$ cat config.mk
export PLATFORM = ihp-sg13g2
export DESIGN_NAME = axilite_cmd_master
export DESIGN_NICKNAME = d
export VERILOG_FILES = /design/src/rtl/axilite_cmd_master.sv
export SDC_FILE = /design/constraint.sdc
export NUM_CORES = 1
export LEC_CHECK = 0
export BUFFER_PORTS_ARGS = -buffer_cell sg13g2_buf_2
export CAP_MARGIN = 20
export CORE_MARGIN = 25
export CORE_UTILIZATION = 41
export CTS_CLUSTER_DIAMETER = 30
export DETAILED_ROUTE_END_ITERATION = 8
export HOLD_SLACK_MARGIN = 0.15
export PLACE_DENSITY_LB_ADDON = 0.15
export RECOVER_POWER = 50
export SETUP_SLACK_MARGIN = 0.4
export SYNTH_ARGS = -nofsm -noshare
export SYNTH_HDL_FRONTEND = slang
export SYNTH_SLANG_ARGS = --single-unit
$ cat constraint.sdc
create_clock -name m00_axi_aclk -period 5.24 [get_ports m00_axi_aclk]
set_input_delay 0.262 -clock m00_axi_aclk [delete_from_list [all_inputs] [get_ports m00_axi_aclk]]
set_output_delay 0.262 -clock m00_axi_aclk [all_outputs]
set_load 0.03 [all_outputs]
$ cat src/rtl/axilite_cmd_master.sv
// AXI4-Lite initiator: accepts one register command, runs one AXI4-Lite transaction and returns one response.
// Bus phases are bounded by an optional timeout that aborts the transaction with an error response.
module axilite_cmd_master #(
    parameter int C_M00_AXI_ADDR_WIDTH = 4,
    parameter int C_M00_AXI_DATA_WIDTH = 32,
    parameter int C_TIMEOUT_CYCLES     = 256
) (
    input  logic                                m00_axi_aclk,
    input  logic                                m00_axi_areset,
    input  logic                                cmd_valid,
    output logic                                cmd_ready,
    input  logic                                cmd_write,
    input  logic [C_M00_AXI_ADDR_WIDTH-1:0]     cmd_addr,
    input  logic [C_M00_AXI_DATA_WIDTH-1:0]     cmd_wdata,
    input  logic [C_M00_AXI_DATA_WIDTH/8-1:0]   cmd_wstrb,
    output logic                                rsp_valid,
    input  logic                                rsp_ready,
    output logic [C_M00_AXI_DATA_WIDTH-1:0]     rsp_rdata,
    output logic [1:0]                          rsp_resp,
    output logic                                rsp_timeout,
    output logic [C_M00_AXI_ADDR_WIDTH-1:0]     m00_axi_awaddr,
    output logic [2:0]                          m00_axi_awprot,
    output logic                                m00_axi_awvalid,
    input  logic                                m00_axi_awready,
    output logic [C_M00_AXI_DATA_WIDTH-1:0]     m00_axi_wdata,
    output logic [C_M00_AXI_DATA_WIDTH/8-1:0]   m00_axi_wstrb,
    output logic                                m00_axi_wvalid,
    input  logic                                m00_axi_wready,
    input  logic [1:0]                          m00_axi_bresp,
    input  logic                                m00_axi_bvalid,
    output logic                                m00_axi_bready,
    output logic [C_M00_AXI_ADDR_WIDTH-1:0]     m00_axi_araddr,
    output logic [2:0]                          m00_axi_arprot,
    output logic                                m00_axi_arvalid,
    input  logic                                m00_axi_arready,
    input  logic [C_M00_AXI_DATA_WIDTH-1:0]     m00_axi_rdata,
    input  logic [1:0]                          m00_axi_rresp,
    input  logic                                m00_axi_rvalid,
    output logic                                m00_axi_rready
);

    // state   | meaning
    // IDLE    | cmd_ready high, waiting for a command
    // WR_AW_W | write address and data offered, each dropped on its own handshake
    // WR_B    | bready high, waiting for the write response
    // RD_AR   | read address offered
    // RD_R    | rready high, waiting for read data
    // RSP     | rsp_valid high until consumed
    typedef enum logic [2:0] {IDLE, WR_AW_W, WR_B, RD_AR, RD_R, RSP} state_t;

    localparam bit TO_EN = (C_TIMEOUT_CYCLES > 0);
    localparam int TW    = TO_EN ? $clog2(C_TIMEOUT_CYCLES + 1) : 1;
    localparam logic [TW-1:0] T_LAST = TO_EN ? TW'(C_TIMEOUT_CYCLES - 1) : '0;

    state_t        state;
    logic [TW-1:0] timer;
    logic          aw_ok;
    logic          w_ok;
    logic          bus_state;
    logic          completing;
    logic          expire;

    assign m00_axi_awprot = 3'b000;
    assign m00_axi_arprot = 3'b000;

    assign aw_ok     = !m00_axi_awvalid || m00_axi_awready;
    assign w_ok      = !m00_axi_wvalid || m00_axi_wready;
    assign bus_state = (state == WR_AW_W) || (state == WR_B) || (state == RD_AR) || (state == RD_R);
    assign completing = ((state == WR_AW_W) && aw_ok && w_ok) ||
                        ((state == WR_B) && m00_axi_bvalid) ||
                        ((state == RD_AR) && m00_axi_arready) ||
                        ((state == RD_R) && m00_axi_rvalid);
    // Expiry marks the last permitted bus cycle, so a bus phase lasts at most C_TIMEOUT_CYCLES cycles.
    assign expire = TO_EN && bus_state && (timer == T_LAST);

    always_ff @(posedge m00_axi_aclk or posedge m00_axi_areset) begin
        if (m00_axi_areset) begin
            state           <= IDLE;
            timer           <= '0;
            cmd_ready       <= 1'b0;
            rsp_valid       <= 1'b0;
            rsp_rdata       <= '0;
            rsp_resp        <= 2'b00;
            rsp_timeout     <= 1'b0;
            m00_axi_awaddr  <= '0;
            m00_axi_awvalid <= 1'b0;
            m00_axi_wdata   <= '0;
            m00_axi_wstrb   <= '0;
            m00_axi_wvalid  <= 1'b0;
            m00_axi_bready  <= 1'b0;
            m00_axi_araddr  <= '0;
            m00_axi_arvalid <= 1'b0;
            m00_axi_rready  <= 1'b0;
        end else begin
            if (bus_state && (timer != '1)) begin
                timer <= timer + 1'b1;
            end

            case (state)
                IDLE: begin
                    if (cmd_valid && cmd_ready) begin
                        cmd_ready <= 1'b0;
                        timer     <= '0;
                        if (cmd_write) begin
                            m00_axi_awaddr  <= cmd_addr;
                            m00_axi_wdata   <= cmd_wdata;
                            m00_axi_wstrb   <= cmd_wstrb;
                            m00_axi_awvalid <= 1'b1;
                            m00_axi_wvalid  <= 1'b1;
                            state           <= WR_AW_W;
                        end else begin
                            m00_axi_araddr  <= cmd_addr;
                            m00_axi_arvalid <= 1'b1;
                            state           <= RD_AR;
                        end
                    end else begin
                        cmd_ready <= 1'b1;
                    end
                end
                WR_AW_W: begin
                    if (aw_ok && w_ok) begin
                        m00_axi_awvalid <= 1'b0;
                        m00_axi_wvalid  <= 1'b0;
                        m00_axi_bready  <= 1'b1;
                        state           <= WR_B;
                    end else begin
                        if (m00_axi_awvalid && m00_axi_awready) m00_axi_awvalid <= 1'b0;
                        if (m00_axi_wvalid && m00_axi_wready)   m00_axi_wvalid  <= 1'b0;
                    end
                end
                WR_B: begin
                    if (m00_axi_bvalid) begin
                        m00_axi_bready <= 1'b0;
                        rsp_resp       <= m00_axi_bresp;
                        rsp_rdata      <= '0;
                        rsp_timeout    <= 1'b0;
                        rsp_valid      <= 1'b1;
                        state          <= RSP;
                    end
                end
                RD_AR: begin
                    if (m00_axi_arready) begin
                        m00_axi_arvalid <= 1'b0;
                        m00_axi_rready  <= 1'b1;
                        state           <= RD_R;
                    end
                end
                RD_R: begin
                    if (m00_axi_rvalid) begin
                        m00_axi_rready <= 1'b0;
                        rsp_rdata      <= m00_axi_rdata;
                        rsp_resp       <= m00_axi_rresp;
                        rsp_timeout    <= 1'b0;
                        rsp_valid      <= 1'b1;
                        state          <= RSP;
                    end
                end
                RSP: begin
                    if (rsp_ready) begin
                        rsp_valid <= 1'b0;
                        cmd_ready <= 1'b1;
                        state     <= IDLE;
                    end
                end
                default: state <= IDLE;
            endcase

            // Abort overrides partial progress; a completing handshake on the same edge still wins.
            if (expire && !completing) begin
                m00_axi_awvalid <= 1'b0;
                m00_axi_wvalid  <= 1'b0;
                m00_axi_bready  <= 1'b0;
                m00_axi_arvalid <= 1'b0;
                m00_axi_rready  <= 1'b0;
                rsp_rdata       <= '0;
                rsp_resp        <= 2'b10;
                rsp_timeout     <= 1'b1;
                rsp_valid       <= 1'b1;
                state           <= RSP;
            end
        end
    end

endmodule

; Word level (Yosys, flattened, before mapping)
; Index checks and enable logic that the tools add are counted.
[classes]
addsub = 1
multipliers = 0
n_div = 0
magnitude_cmp = 0
eq_ne = 18
shift = 0
n_mux = 53
bitwise = 1
reduce_logical = 42
[ops]
columns = cell, count
row1 = 32-bit 2-to-1 mux, 3
row2 = 32-bit case mux with 2 select lines, 1
row3 = 9-bit 2-to-1 mux, 3
row4 = 1-bit 2-to-1 mux, 25
row5 = 3-bit 2-to-1 mux, 7
row6 = 3-bit case mux with 6 select lines, 1
row7 = 4-bit AND reduction, 4
row8 = 3-bit AND reduction, 5
row9 = 3-bit nonzero test, 5
row10 = 1-bit case mux with 2 select lines, 7
row11 = 1-bit logical AND, 12
row12 = "3-bit != test, second input constant", 4
row13 = "9-bit by 1-bit adder with 9-bit output, second input constant", 1
row14 = "9-bit by 8-bit equality test with 1-bit output, second input constant", 1
row15 = "3-bit by 2-bit != test with 1-bit output, second input constant", 3
row16 = "9-bit != test, second input constant", 1
row17 = 1-bit logical OR, 8
row18 = 2-bit 2-to-1 mux, 4
row19 = "4-bit by 1-bit != test with 1-bit output, second input constant", 2
row20 = "3-bit by 2-bit equality test with 1-bit output, second input constant", 2
row21 = "3-bit equality test, second input constant", 2
row22 = 6-bit AND reduction, 1
row23 = 2-bit case mux with 2 select lines, 1
row24 = 4-bit nonzero test, 1
row25 = other kinds (9), 11
[word_totals]
reg_bits = 98
latch_bits = 0
ramBits = 0
rom_bits = 0
input_bits = 86
out_inout_bits = 92
n_memories = 0

; Longest topological paths before layout
; Gate-level depths: netlist (run 1).
[depth]
ltp_word = 11
mapped_depth = 8

; Least setup slack after synthesis (run 1)
; Ideal clock, no wire load.
[synth_path]
kind = reg-to-reg
from = register state[1]
to = register state[2]
setup_ns = 0.118
t_arrival_ns = 1.093
required_ns = 5.122
setup_slack_ns = 4.029
path_stages_with_launch = 9
path_buffers = 3
synth_period_minus_slack_ns = 1.211
path_cell_list = dfrbpq_1 buf_8 o21ai_1 and3_2 nand4_1 nor4_2 buf_8 buf_16 nand2b_1
[synth_via]
elab_chain_cells = 10
word_cells_on_any_way = 29
classes_between = eq/ne (11) / mux (2) / reduce/logical (16)
[synth_lines]
columns = item, line_no
row1 = start: declaration, 55  ; state_t state;
row2 = start signal: assignment, 78  ; state <= IDLE;
row3 = start signal: assignment, 110  ; state <= WR_AW_W;
row4 = start signal: assignment, 114  ; state <= RD_AR;
row5 = 3-bit by 1-bit equality test with 1-bit output, "68, 69, 99"
row6 = 1-bit logical AND (2 in a row), 69  ; assign completing = ((state == WR_AW_W) && aw_ok && w_ok) ||
row7 = 1-bit logical OR, 69
row8 = 1-bit logical OR, 70  ; ((state == WR_B) && m00_axi_bvalid) ||
row9 = 1-bit logical OR, 71  ; ((state == RD_AR) && m00_axi_arready) ||
row10 = 1-bit zero test, 169  ; if (expire && !completing) begin
row11 = 1-bit logical AND, 169
row12 = "3-bit by 2-bit != test with 1-bit output (no line), or another cell as far along", n/a
row13 = 6-bit AND reduction (no line), n/a
; Several ways; a longest one is shown, not always the timed one.
; A chain may end at the register's enable or synchronous reset.

; Worst setup path after layout (run 1)
[layout_path]
from = register state[1]
to = register rsp_resp[0]
[layout_via]
elab_chain_cells = 10
word_cells_on_any_way = 24
classes_between = eq/ne (6) / mux (2) / reduce/logical (16)
[layout_lines]
columns = item, line_no
row1 = 3-bit by 1-bit equality test with 1-bit output, "68, 69"
row2 = 1-bit logical AND (2 in a row), 69
row3 = 1-bit logical OR, 69
row4 = 1-bit logical OR, 70
row5 = 1-bit logical OR, 71
row6 = 1-bit zero test, 169
row7 = 1-bit logical AND, 169
row8 = 3-bit by 2-bit != test with 1-bit output (no line) / 3-bit nonzero test (equally long branches), n/a
row9 = 3-bit AND reduction (no line), n/a
row10 = end signal: assignment, 134  ; rsp_resp <= m00_axi_bresp;
row11 = end signal: assignment, 152  ; rsp_resp <= m00_axi_rresp;
row12 = end: declaration, 19  ; output logic [1:0] rsp_resp,
; Several ways; a longest one is shown, not always the timed one.

==> impl_metrics.csv, run 1 <==
group,metric,value,unit
worst_setup_path,r2r_cells,10,
sta,max_freq,528,MHz
clock_network,cts_tree,"done",
clock_network,cts_buffer_depth,2,
worst_setup_path,max_stage_delay,0.25,ns
clock_network,clk_latency,0.29,ns
logic_synthesis,synthTopCellsByCount,"dfrbpq_1 (98), mux2_1 (49), nand2_1 (47), a21oi_1 (45), nand3_1 (39)",
route,drc,0,
logic_synthesis,synthCells,396,
grt,grt_max_degree,17,
pwr,power_density,284,mW/mm2
sta,skew,0.00378,ns
grt,antenna_found_initial,0,
route,wl_per_cell,29.3,um
placement,dpl.hpwl,15.2,mm
route,via_count,3710,
route,dr.first_iter.drc_count,245,
worst_setup_path,crit_top_cell,"buf_1",
floorplanning,num_rows,36,
sta,hold_viol,0,
placement,portBuffers,171,
logic_synthesis,synth_area_leaders,"dfrbpq_1 (60%), mux2_1 (11%), a21oi_1 (5.1%)",
worst_setup_path,cp.required,5.41,ns
placement,place_congestion,0.565,
logic_synthesis,synth_top_cell_by_area,"dfrbpq_1",
logic_synthesis,yosysUniqueCellTypes,33,
logic_synthesis,synth_warnings,1,
sta,fin_crit_sh,0.361,
worst_hold_path,whs_path_depth,3,
logic_synthesis,synth.most_common_cell,"dfrbpq_1",
clock_network,post-cts-setup-buffer-count,0,
grt,grt_pass1_vias,4050,
floorplanning,taps,0,
sta,period_minus_slack,1.89,ns
worst_setup_path,critPathSlowestCell,"dfrbpq_1",
logic_synthesis,netlist.area_leader.share,0.601,
logic_synthesis,netlist_area,0.00799,mm2
clock_network,clkSinkCount,98,
sta,drv_fanout,1,
route,wl,19.5,mm
pwr,leakagePower,570,nW
clock_network,cts.hold.buffers_added,42,
clock_network,cts.root.buffer_cell,"buf_8",
sta,fin_tns_setup,0,ns
logic_synthesis,ys.flop_type,"dfrbpq_1",
grt,grt_pass1_wl,29.2,mm
logic_synthesis,seq_area_frac_synth,0.601,
logic_synthesis,syn_avg_cell_area,20.2,um2
cells_and_area,diodes,0,
worst_setup_path,path_class,"reg -> reg",
route,via_per_inst,5.57,
floorplanning,floorplan.initialDensity,0.423,
sta,worstMarginPinSlew,0.588,ns
clock_network,post_cts_resized,0,
clock_network,cts-htree-levels,4,
sta,maxSlewHeadroom,0.766,
worst_setup_path,cp_max_fo,8,
worst_hold_path,hp-class,"in -> reg",
floorplanning,pin_count,178,
sta,setup_viol_count_final,0,
grt,grtUsageTotal,0.0721,
clock_network,cts.clk_slew.worst_paths,0.03,ns
floorplanning,die_x,190,um
worst_setup_path,arrival,2.06,ns
cells_and_area,syn2layout_area_growth,37.7,%
sta,rsz0062_at_grt,"no",
status,status,"finished, violations left",
floorplanning,die_h,190,um
route,dr.pass1.iters,4,
grt,overflow,0,
placement,place_area,0.00953,mm2
worst_setup_path,crit_path_cell_trace,"buf_1 -> buf_1 -> nor2b_1 -> nand2_1 -> o21ai_1 -> nor4_2 -> buf_1 -> buf_1 -> buf_1 -> nor3_1",
pwr,power,0.00313,W
flow_run,maxCapViolations,0,
pwr,ir_worst_vdd,3.63,mV
floorplanning,core_region_area,0.0189,mm2
sta,slew_viol_final,0,
clock_network,numCtsBuffers,17,
worst_setup_path,critical_path.endpoint_type,"flop",
cells_and_area,fin_util,0.583,
floorplanning,die_area,0.0360,mm2
worst_setup_path,crit_path_start_kind,"flop",
status,violations,"fanout limit",
placement,placed_cells,585,
cells_and_area,finalNetCount,740,
logic_synthesis,yosys_register_bits,98,
cells_and_area,stdcell_count,666,
cells_and_area,final_area,0.0110,mm2
route,ant_nets,0,
cells_and_area,drive_gt1_frac,0.158,
## final timing paths
kind	start	end	slack [ns]
worst max-delay path	state[1]	rsp_resp[0]	3.35
worst min-delay path	m00_axi_rdata[5]	rsp_rdata[5]	0.16
worst max register to register	state[1]	rsp_resp[0]	3.35
worst min register to register	rsp_rdata[19]	rsp_rdata[19]	0.29
max in group asynchronous	m00_axi_areset	m00_axi_wdata[2]	3.96
min in group asynchronous	m00_axi_areset	m00_axi_awaddr[2]	0.44
## cell usage in the layout (no fill, tap or decap)
| cell type | count |
|---|---|
| buf_1 | 131 |
| dfrbpq_1 | 98 |
| buf_2 | 85 |
| dlygate4sd3_1 | 50 |
| mux2_1 | 49 |
| nand2_1 | 48 |
| a21oi_1 | 45 |
| nand3_1 | 39 |
| inv_1 | 23 |
| nor2_1 | 17 |
| buf_16 | 16 |
| o21ai_1 | 10 |
| nor3_1 | 8 |
| nor2b_1 | 6 |
| nand2b_1 | 6 |
| tielo | 6 |
| nand4_1 | 4 |
| and2_1 | 3 |
| a21o_1 | 3 |
| xnor2_1 | 3 |
| and4_1 | 2 |
| or2_1 | 2 |
| nand3b_1 | 2 |
| a22oi_1 | 2 |
| a21oi_2 | 1 |
| or3_1 | 1 |
| and3_2 | 1 |
| nor4_2 | 1 |
| or4_1 | 1 |
| xor2_1 | 1 |
| a221oi_1 | 1 |
| buf_8 | 1 |
## registers in the layout (all words and copies together), names as in the netlist, 2 cells and up
signal / cells
state: 3
m00_axi_wdata: 32
rsp_rdata: 32
rsp_resp: 2
timer: 9
m00_axi_araddr: 4
m00_axi_awaddr: 4
m00_axi_wstrb: 4
## worst max-delay path, delay by kind of cell, from the launching register on
family,cells,cell delay [ns]
AOI/OAI and AO/OA,1,0.09
buffers and inverters,5,0.94
DFF,1,0.25
and+or+nand+nor,4,0.49
## routing by layer
| metal | GRT usage | vias up | routed length [um] |
|---|---|---|---|
| Metal2 | 0.171 | 1690 | 9830 |
| Metal1 | - | 1965 | - |
| Metal4 | 0.000863 | 0 | 309 |
| Metal3 | 0.121 | 55 | 9390 |
| Metal5 | 0 | - | 0 |
## cell type report
type / instances / area, um2
Tie cell: 6 / 43.5
Fill cell: 1010 / 7870
Inverter: 9 / 49.0
Clock buffer: 17 / 749
Timing Repair Buffer: 266 / 2540
Sequential cell: 98 / 4800
Clock inverter: 14 / 76.2
Multi-Input combinational cell: 256 / 2750
## cell families (layout without fill, tap and decap cells)
family,count (synthesis),in the layout,synth area share
simple gates,141,141,0.153
flops,98,98,0.601
compound gates,62,62,0.0735
mux,49,49,0.111
buf+inv,41,306,0.0540
xor+xnor,4,4,0.00726
other cells,1,6,0.000908
## where the power goes
part	internal (W)	switching [W]
combinational	0.000325	0.000562
sequential	0.00144	0.000108
clock	0.000464	0.000225
total	0.00223	0.000895
## metrics by stage
stage | hold slack [ns] | worst slack, ns
global route | 0.152 | 3.15
detailed placement | 0.287 | 3.39
floorplan | 0.281 | 3.08
finish | 0.162 | 3.35
CTS | 0.150 | 3.37
global placement | 0.282 | 3.47
(Power assumes the default switching activity.)
==> run 2: changes to the inputs <==
--- a/config.mk
+++ b/config.mk
@@ -5,6 +5,7 @@
 export SDC_FILE = /design/constraint.sdc
 export NUM_CORES = 1
 export LEC_CHECK = 0
+export ABC_AREA = 1
 export BUFFER_PORTS_ARGS = -buffer_cell sg13g2_buf_2
 export CAP_MARGIN = 20
 export CORE_MARGIN = 25
==> constraint.sdc (replaced) <==
create_clock -name m00_axi_aclk -period 1.62 [get_ports m00_axi_aclk]
set_input_delay 0.081 -clock m00_axi_aclk [delete_from_list [all_inputs] [get_ports m00_axi_aclk]]
set_output_delay 0.081 -clock m00_axi_aclk [all_outputs]
set_load 0.03 [all_outputs]
==> run 2 against run 1 <==
The flow still finishes with violations (fanout limit). Setup slack got worse by 3.2 ns. Synthesized area increased by 8.3%. Combinational power increased to 5.3 times the previous value. Synthesized cell count increased by 21%. Sequential cell count unchanged. Core utilization increased by 7.1 points. Design area increased by 23%. Critical path depth increased by 6.
==> impl_metrics.csv, run 2 <==
group,metric,value,unit
clock_network,cts_buffer_depth,2,
sta,whs,0.216,ns
route,wl,22.5,mm
placement,place_congestion,0.563,
logic_synthesis,synthSimpleGateAreaFrac,0.258,
grt,grtUsageTotal,0.0774,
logic_synthesis,yosysUniqueCellTypes,26,
worst_setup_path,arrival,1.64,ns
floorplanning,die_x,195,um
logic_synthesis,synth_warnings,1,
worst_setup_path,cp_max_fo,4,
grt,antenna_found_initial,0,
logic_synthesis,synth.most_common_cell,"dfrbpq_1",
grt,grt_max_degree,17,
sta,setup_viol_count_final,0,
clock_network,clk_latency,0.29,ns
logic_synthesis,netlist.area_leader.share,0.554,
sta,skew,0.00291,ns
sta,period_minus_slack,1.47,ns
floorplanning,core_region_area,0.0208,mm2
sta,maxSlewHeadroom,0.904,
logic_synthesis,seq_area_frac_synth,0.554,
route,via_count,4481,
cells_and_area,fillers,975,
sta,fin_crit_sh,0.908,
route,ant_nets,0,
route,via_per_inst,5.14,
worst_setup_path,crit_path_cell_trace,"nand2_2 -> nor2_2 -> nand2_2 -> nor2_2 -> buf_1 -> buf_1 -> buf_1 -> buf_1 -> buf_1 -> buf_1 -> buf_1 -> buf_1 -> buf_1 -> buf_2 -> o21ai_1 -> nor2_1",
worst_setup_path,r2r-start,"timer[3]",
clock_network,cts.root.buffer_cell,"buf_8",
flow_run,maxCapViolations,0,
cells_and_area,final_area,0.0136,mm2
cells_and_area,diodes,0,
worst_setup_path,crit_top_cell,"buf_1",
logic_synthesis,yosys-mux-area-fraction,0.0754,
floorplanning,die_area,0.0381,mm2
route,dr.pass1.iters,4,
pwr,power,0.0122,W
clock_network,clkSinkCount,98,
grt,overflow,0,
sta,max_freq,680,MHz
placement,dpl.hpwl,16.2,mm
pwr,power_density,896,mW/mm2
floorplanning,num_rows,38,
floorplanning,pin_count,178,
clock_network,numCtsBuffers,17,
pwr,pwr-share-clk,0.183,
grt,grt_pass1_wl,33.7,mm
worst_setup_path,critPathSlowestCell,"dfrbpq_1",
logic_synthesis,synth_xor_area_frac,0.00335,
clock_network,cts.clk_slew.worst_paths,0.03,ns
worst_setup_path,crit_path_start_kind,"flop",
cells_and_area,final_common_cell,"buf_2",
cells_and_area,drive_gt1_frac,0.344,
sta,slew_viol_final,0,
logic_synthesis,netlist_area,0.00866,mm2
worst_hold_path,hold_start,"m00_axi_rvalid",
floorplanning,taps,0,
placement,place_area,0.0102,mm2
clock_network,cts_tree,"done",
worst_setup_path,path_class,"reg -> reg",
route,drc,0,
status,violations,"fanout limit",
logic_synthesis,synthTopCellsByCount,"dfrbpq_1 (98), nand2_1 (60), nand2_2 (59), nand3_1 (44), nor2b_1 (38)",
cells_and_area,layout_common_cells,"buf_2 (146), buf_1 (133), dfrbpq_1 (94)",
logic_synthesis,syn_avg_cell_area,18.1,um2
placement,portBuffers,171,
logic_synthesis,synthCells,478,
status,status,"finished, violations left",
logic_synthesis,synth_comb_area_leader,"simple AND/OR/NAND/NOR gates",
pwr,ir_worst_vdd,12.8,mV
worst_setup_path,max_stage_delay,0.22,ns
cells_and_area,finalNetCount,946,
logic_synthesis,synth_compound_area_frac,0.0323,
floorplanning,floorplan.initialDensity,0.417,
cells_and_area,syn2layout_area_growth,56.8,%
sta,worstMarginPinSlew,0.239,ns
worst_hold_path,hp-class,"in -> reg",
pwr,leakagePower,582,nW
clock_network,cts-htree-levels,4,
route,dr.first_iter.drc_count,228,
worst_setup_path,cp.required,1.78,ns
pwr,p_sw,0.00375,W
sta,drv_fanout,1,
route,wl_per_cell,25.8,um
pwr,share_seq_of_total_power,0.433,
grt,grt_pass1_vias,4735,
logic_synthesis,ys.flop_type,"dfrbpq_1",
pwr,switching_share,0.309,
sta,hold_viol,0,
pwr,combPwrFrac,0.384,
worst_setup_path,cp-startpoint,"timer[3]",
logic_synthesis,synth_area_leaders,"dfrbpq_1 (55%), mux2_1 (7.5%), nand2_2 (7.4%)",
cells_and_area,reg_top3,"m00_axi_wdata (32), rsp_rdata (32), timer (9)",
sta,rsz0062_at_grt,"yes",
logic_synthesis,yosys_register_bits,98,
worst_setup_path,critical_path.endpoint_type,"flop",
floorplanning,die_h,195,um
sta,fin_tns_setup,0,ns
cells_and_area,fin_util,0.654,
logic_synthesis,synth_top_cell_by_area,"dfrbpq_1",
pwr,intPower,0.00840,W
## run 2: cell count changes after synthesis, moves of 6 or more
cell and change:
nand2_2 +58, nor2b_1 +32, a21oi_1 -31, inv_1 +24, mux2_1 -13, nand2_1 +13
nor2_1 +10, buf_1 -6
## run 2: power groups by stage
stage                     logic, W  registers [W]  clock network [W]
after floorplan            0.00182        0.00611                  0
after global placement     0.00377        0.00525                  0
after detailed placement   0.00380        0.00528                  0
after CTS                  0.00441        0.00527            0.00226
after global routing       0.00502        0.00536            0.00234
final                      0.00467        0.00526            0.00223
## run 2: path summary, 6_finish.rpt
| path | to | slack (ns) | cells after the start |
|---|---|---|---|
| setup / recovery | timer[7] | 0.15 | 16 |
| hold / removal | rsp_timeout | 0.22 | 5 |
| setup reg to reg | timer[7] | 0.15 | 16 |
| hold reg to reg | rsp_rdata[6] | 0.28 | 2 |
| max in group asynchronous | rsp_rdata[30] | 1.06 | 4 |
| min in group asynchronous | m00_axi_wdata[25] | 0.23 | 3 |
## run 2: area by class of cell
class	instances	area, um2	share of cell area
Clock buffer	17	749	0.0552
Clock inverter	14	76.2	0.00561
Inverter	34	200	0.0147
Multi-Input combinational cell	317	3350	0.247
Sequential cell	98	4810	0.354
Timing Repair Buffer	386	4350	0.321
Tie cell	6	43.5	0.00321
## run 2: worst max-delay path, delay by kind of cell, from the launching register on
kind | cells | cell delay [ns]
AO/OA/AOI/OAI | 1 | 0.07
buffers and inverters | 10 | 0.63
flip-flops | 1 | 0.22
AND/OR/NAND/NOR | 5 | 0.42
## run 2: kinds of logic (layout without fill, tap and decap cells)
logic type                Yosys count  in the layout
AOI/OAI and AO/OA                  30             30
xor gates and xnor gates            2              2
buffers and inverters              62            451
DFF                                98             98
muxes                              36             36
other                               1              6
and+or+nand+nor                   249            249
## run 2: what timing repair did
action	4_1_cts	5_1_grt
gates resized for setup	70	42
pin swaps	31	30
endpoints found under the hold margin	88	1
hold buffers	81	2
setup buffers	67	16
endpoints found under the setup margin	90	93
## run 2: metrics by stage
| step | worst slack, ns | std cells |
|---|---|---|
| floorplan | 0.260 | 483 |
| global placement | 0.0956 | 675 |
| detailed placement | 0.0228 | 675 |
| CTS | 0.261 | 854 |
| global route | 0.0172 | 872 |
| finish | 0.148 | 872 |
## run 2: layer usage
| metal | vias to the layer above | wire length [um] | global-route usage |
|---|---|---|---|
| Metal1 | 2381 | - | - |
| Metal2 | 1991 | 12600 | 0.200 |
| Metal3 | 107 | 9100 | 0.115 |
| Metal4 | 2 | 785 | 0.00503 |
| Metal5 | - | 1 | 0 |
==> run 3: changes to the inputs <==
--- a/config.mk
+++ b/config.mk
@@ -15,6 +15,7 @@
 export HOLD_SLACK_MARGIN = 0.15
 export PLACE_DENSITY_LB_ADDON = 0.15
 export RECOVER_POWER = 50
+export REMOVE_ABC_BUFFERS = 1
 export SETUP_SLACK_MARGIN = 0.4
 export SYNTH_ARGS = -nofsm -noshare
 export SYNTH_HDL_FRONTEND = slang
==> run 3 against run 2 <==
The flow still finishes with violations (fanout limit). Fmax shrank 5.5%. Global-route usage about the same. Via count grew 4.2%. Clock-buffer cell count did not move. Critical path type unchanged. Critical endpoint unchanged.
==> impl_metrics.csv, run 3 (synthesis gave the netlist of run 2 again) <==
group,metric,value,unit
status,status,"finished, violations left",
status,violations,"fanout limit",
route,via_count,4668,
sta,slew_viol_final,0,
clock_network,cts-htree-levels,4,
pwr,combPwrFrac,0.385,
cells_and_area,drive_gt1_frac,0.332,
placement,place_congestion,0.565,
pwr,ir_worst_vdd,29.0,mV
pwr,p_sw,0.00384,W
sta,fin_crit_sh,0.961,
worst_setup_path,cp.required,1.79,ns
grt,grt_util_metal3,0.126,
placement,placed_cells,682,
grt,grt_pass1_wl,34.0,mm
floorplanning,die_x,195,um
sta,skew,0.00298,ns
pwr,leakagePower,563,nW
cells_and_area,final_area,0.0140,mm2
route,wl_per_cell,26.8,um
cells_and_area,syn2layout_area_growth,61.9,%
placement,dpl.hpwl,16.1,mm
route,drc,0,
sta,period_minus_slack,1.56,ns
floorplanning,floorplan.initialDensity,0.417,
cells_and_area,diodes,0,
sta,max_freq,642,MHz
pwr,pwr-share-clk,0.183,
cells_and_area,multiInputGateArea,0.00343,mm2
sta,setup_ws,0.0624,ns
route,dr.first_iter.drc_count,294,
floorplanning,die_h,195,um
route,via_per_inst,5.23,
grt,top_usage_layer,"Metal2",
pwr,power_density,872,mW/mm2
pwr,power,0.0122,W
clock_network,numCtsBuffers,17,
pwr,intPower,0.00837,W
floorplanning,taps,0,
floorplanning,die_area,0.0381,mm2
placement,pre_cts_ws,0.0449,ns
sta,hold_viol,0,
clock_network,cts_tree,"done",
clock_network,clkSinkCount,98,
route,dr.pass1.iters,4,
cells_and_area,fillers,964,
route,wl,24.0,mm
placement,place_area,0.0103,mm2
floorplanning,core_region_area,0.0208,mm2
cells_and_area,finalNetCount,966,
grt,antenna_found_initial,0,
cells_and_area,layout_common_cells,"buf_1 (181), buf_2 (108), dfrbpq_1 (90)",
sta,drv_fanout,1,
clock_network,clk_latency,0.29,ns
cells_and_area,seq_area,0.00482,mm2
sta,worstMarginPinSlew,0.263,ns
clock_network,cts_buffer_depth,2,
clock_network,cts.clk_slew.worst_paths,0.03,ns
pwr,switching_share,0.314,
route,ant_nets,0,
grt,grt_max_degree,17,
cells_and_area,reg_top3,"m00_axi_wdata (32), rsp_rdata (32), timer (9)",
floorplanning,num_rows,38,
sta,maxSlewHeadroom,0.895,
cells_and_area,fin_util,0.675,
grt,grt_pass1_vias,4837,
flow_run,maxCapViolations,0,
placement,portBuffers,171,
grt,overflow,0,
cells_and_area,stdcell_count,892,
grt,use_metal2,0.192,
floorplanning,pin_count,178,
sta,setup_viol_count_final,0,
worst_setup_path,cp_max_fo,3,
cells_and_area,final_common_cell,"buf_1",
clock_network,cts.root.buffer_cell,"buf_8",
pwr,share_seq_of_total_power,0.432,
worst_setup_path,arrival,1.73,ns
worst_hold_path,hp-class,"in -> reg",
worst_setup_path,critical_path.endpoint_type,"flop",
worst_setup_path,crit_path_start_kind,"flop",
sta,rsz0062_at_grt,"yes",
grt,grtUsageTotal,0.0777,
grt,grt_use_metal4,0,
worst_setup_path,path_class,"reg -> reg",
-- run 3: power by group through the flow --
| stage | Sequential (W) | Combinational, W | Clock (W) |
|---|---|---|---|
| after floorplan | 0.00613 | 0.00143 | 0 |
| after CTS | 0.00527 | 0.00435 | 0.00228 |
| final | 0.00528 | 0.00471 | 0.00223 |
| after global placement | 0.00526 | 0.00380 | 0 |
| after detailed placement | 0.00528 | 0.00383 | 0 |
| after global routing | 0.00538 | 0.00506 | 0.00237 |
-- run 3: final cells by class --
cell class | count | share of cell area
clock buffers | 17 | 0.0535
multi-input cells | 317 | 0.245
inverters | 34 | 0.0153
flip-flops and latches | 98 | 0.344
repair buffers | 406 | 0.334
tie cells | 6 | 0.00311
clock inverters | 14 | 0.00544
-- run 3: final timing paths --
check / slack, ns / to / cells past startpoint / from
hold reg to reg: 0.29 / rsp_rdata[8] / 2 / rsp_rdata[8]
setup / recovery: 0.06 / timer[7] / 15 / state[1]
max in group asynchronous: 0.48 / m00_axi_araddr[3] / 6 / m00_axi_areset
hold / removal: 0.19 / rsp_timeout / 5 / m00_axi_rvalid
setup reg to reg: 0.06 / timer[7] / 15 / state[1]
min in group asynchronous: 0.48 / m00_axi_wdata[14] / 3 / m00_axi_areset
-- run 3: worst max-delay path: stages, from the launching register on --
cell and delay [ns]:
dfrbpq_2 0.20, nor2_2 0.10, xnor2_1 0.13, nand3_1 0.17, nor2b_2 0.09, buf_1 0.08, buf_2 0.07, buf_1 0.06
buf_1 0.07, buf_1 0.07, buf_1 0.06, buf_1 0.06, buf_1 0.08, buf_1 0.08, buf_2 0.08, nor2_2 0.03
-- run 3: metal layers --
layer / routed length (um) / up-vias
Metal3: 10400 / 112
Metal2: 12800 / 2135
Metal1: - / 2421
Metal5: 0 / -
Metal4: 697 / 0
-- run 3: repair_timing --
item | CTS | global route
pin swaps | 40 | 61
gates resized for setup | 66 | 98
setup buffers | 66 | 29
endpoints found under the hold margin | 88 | 0
endpoints found under the setup margin | 81 | 96
hold buffers | 84 | 0
-- run 3: per-stage QoR --
| stage | setup TNS [ns] | hold slack, ns |
|---|---|---|
| global route | -0.332 | 0.215 |
| floorplan | -84.53 | 0.195 |
| CTS | 0 | 0.165 |
| detailed placement | 0 | 0.272 |
| finish | 0 | 0.193 |
| global placement | 0 | 0.270 |
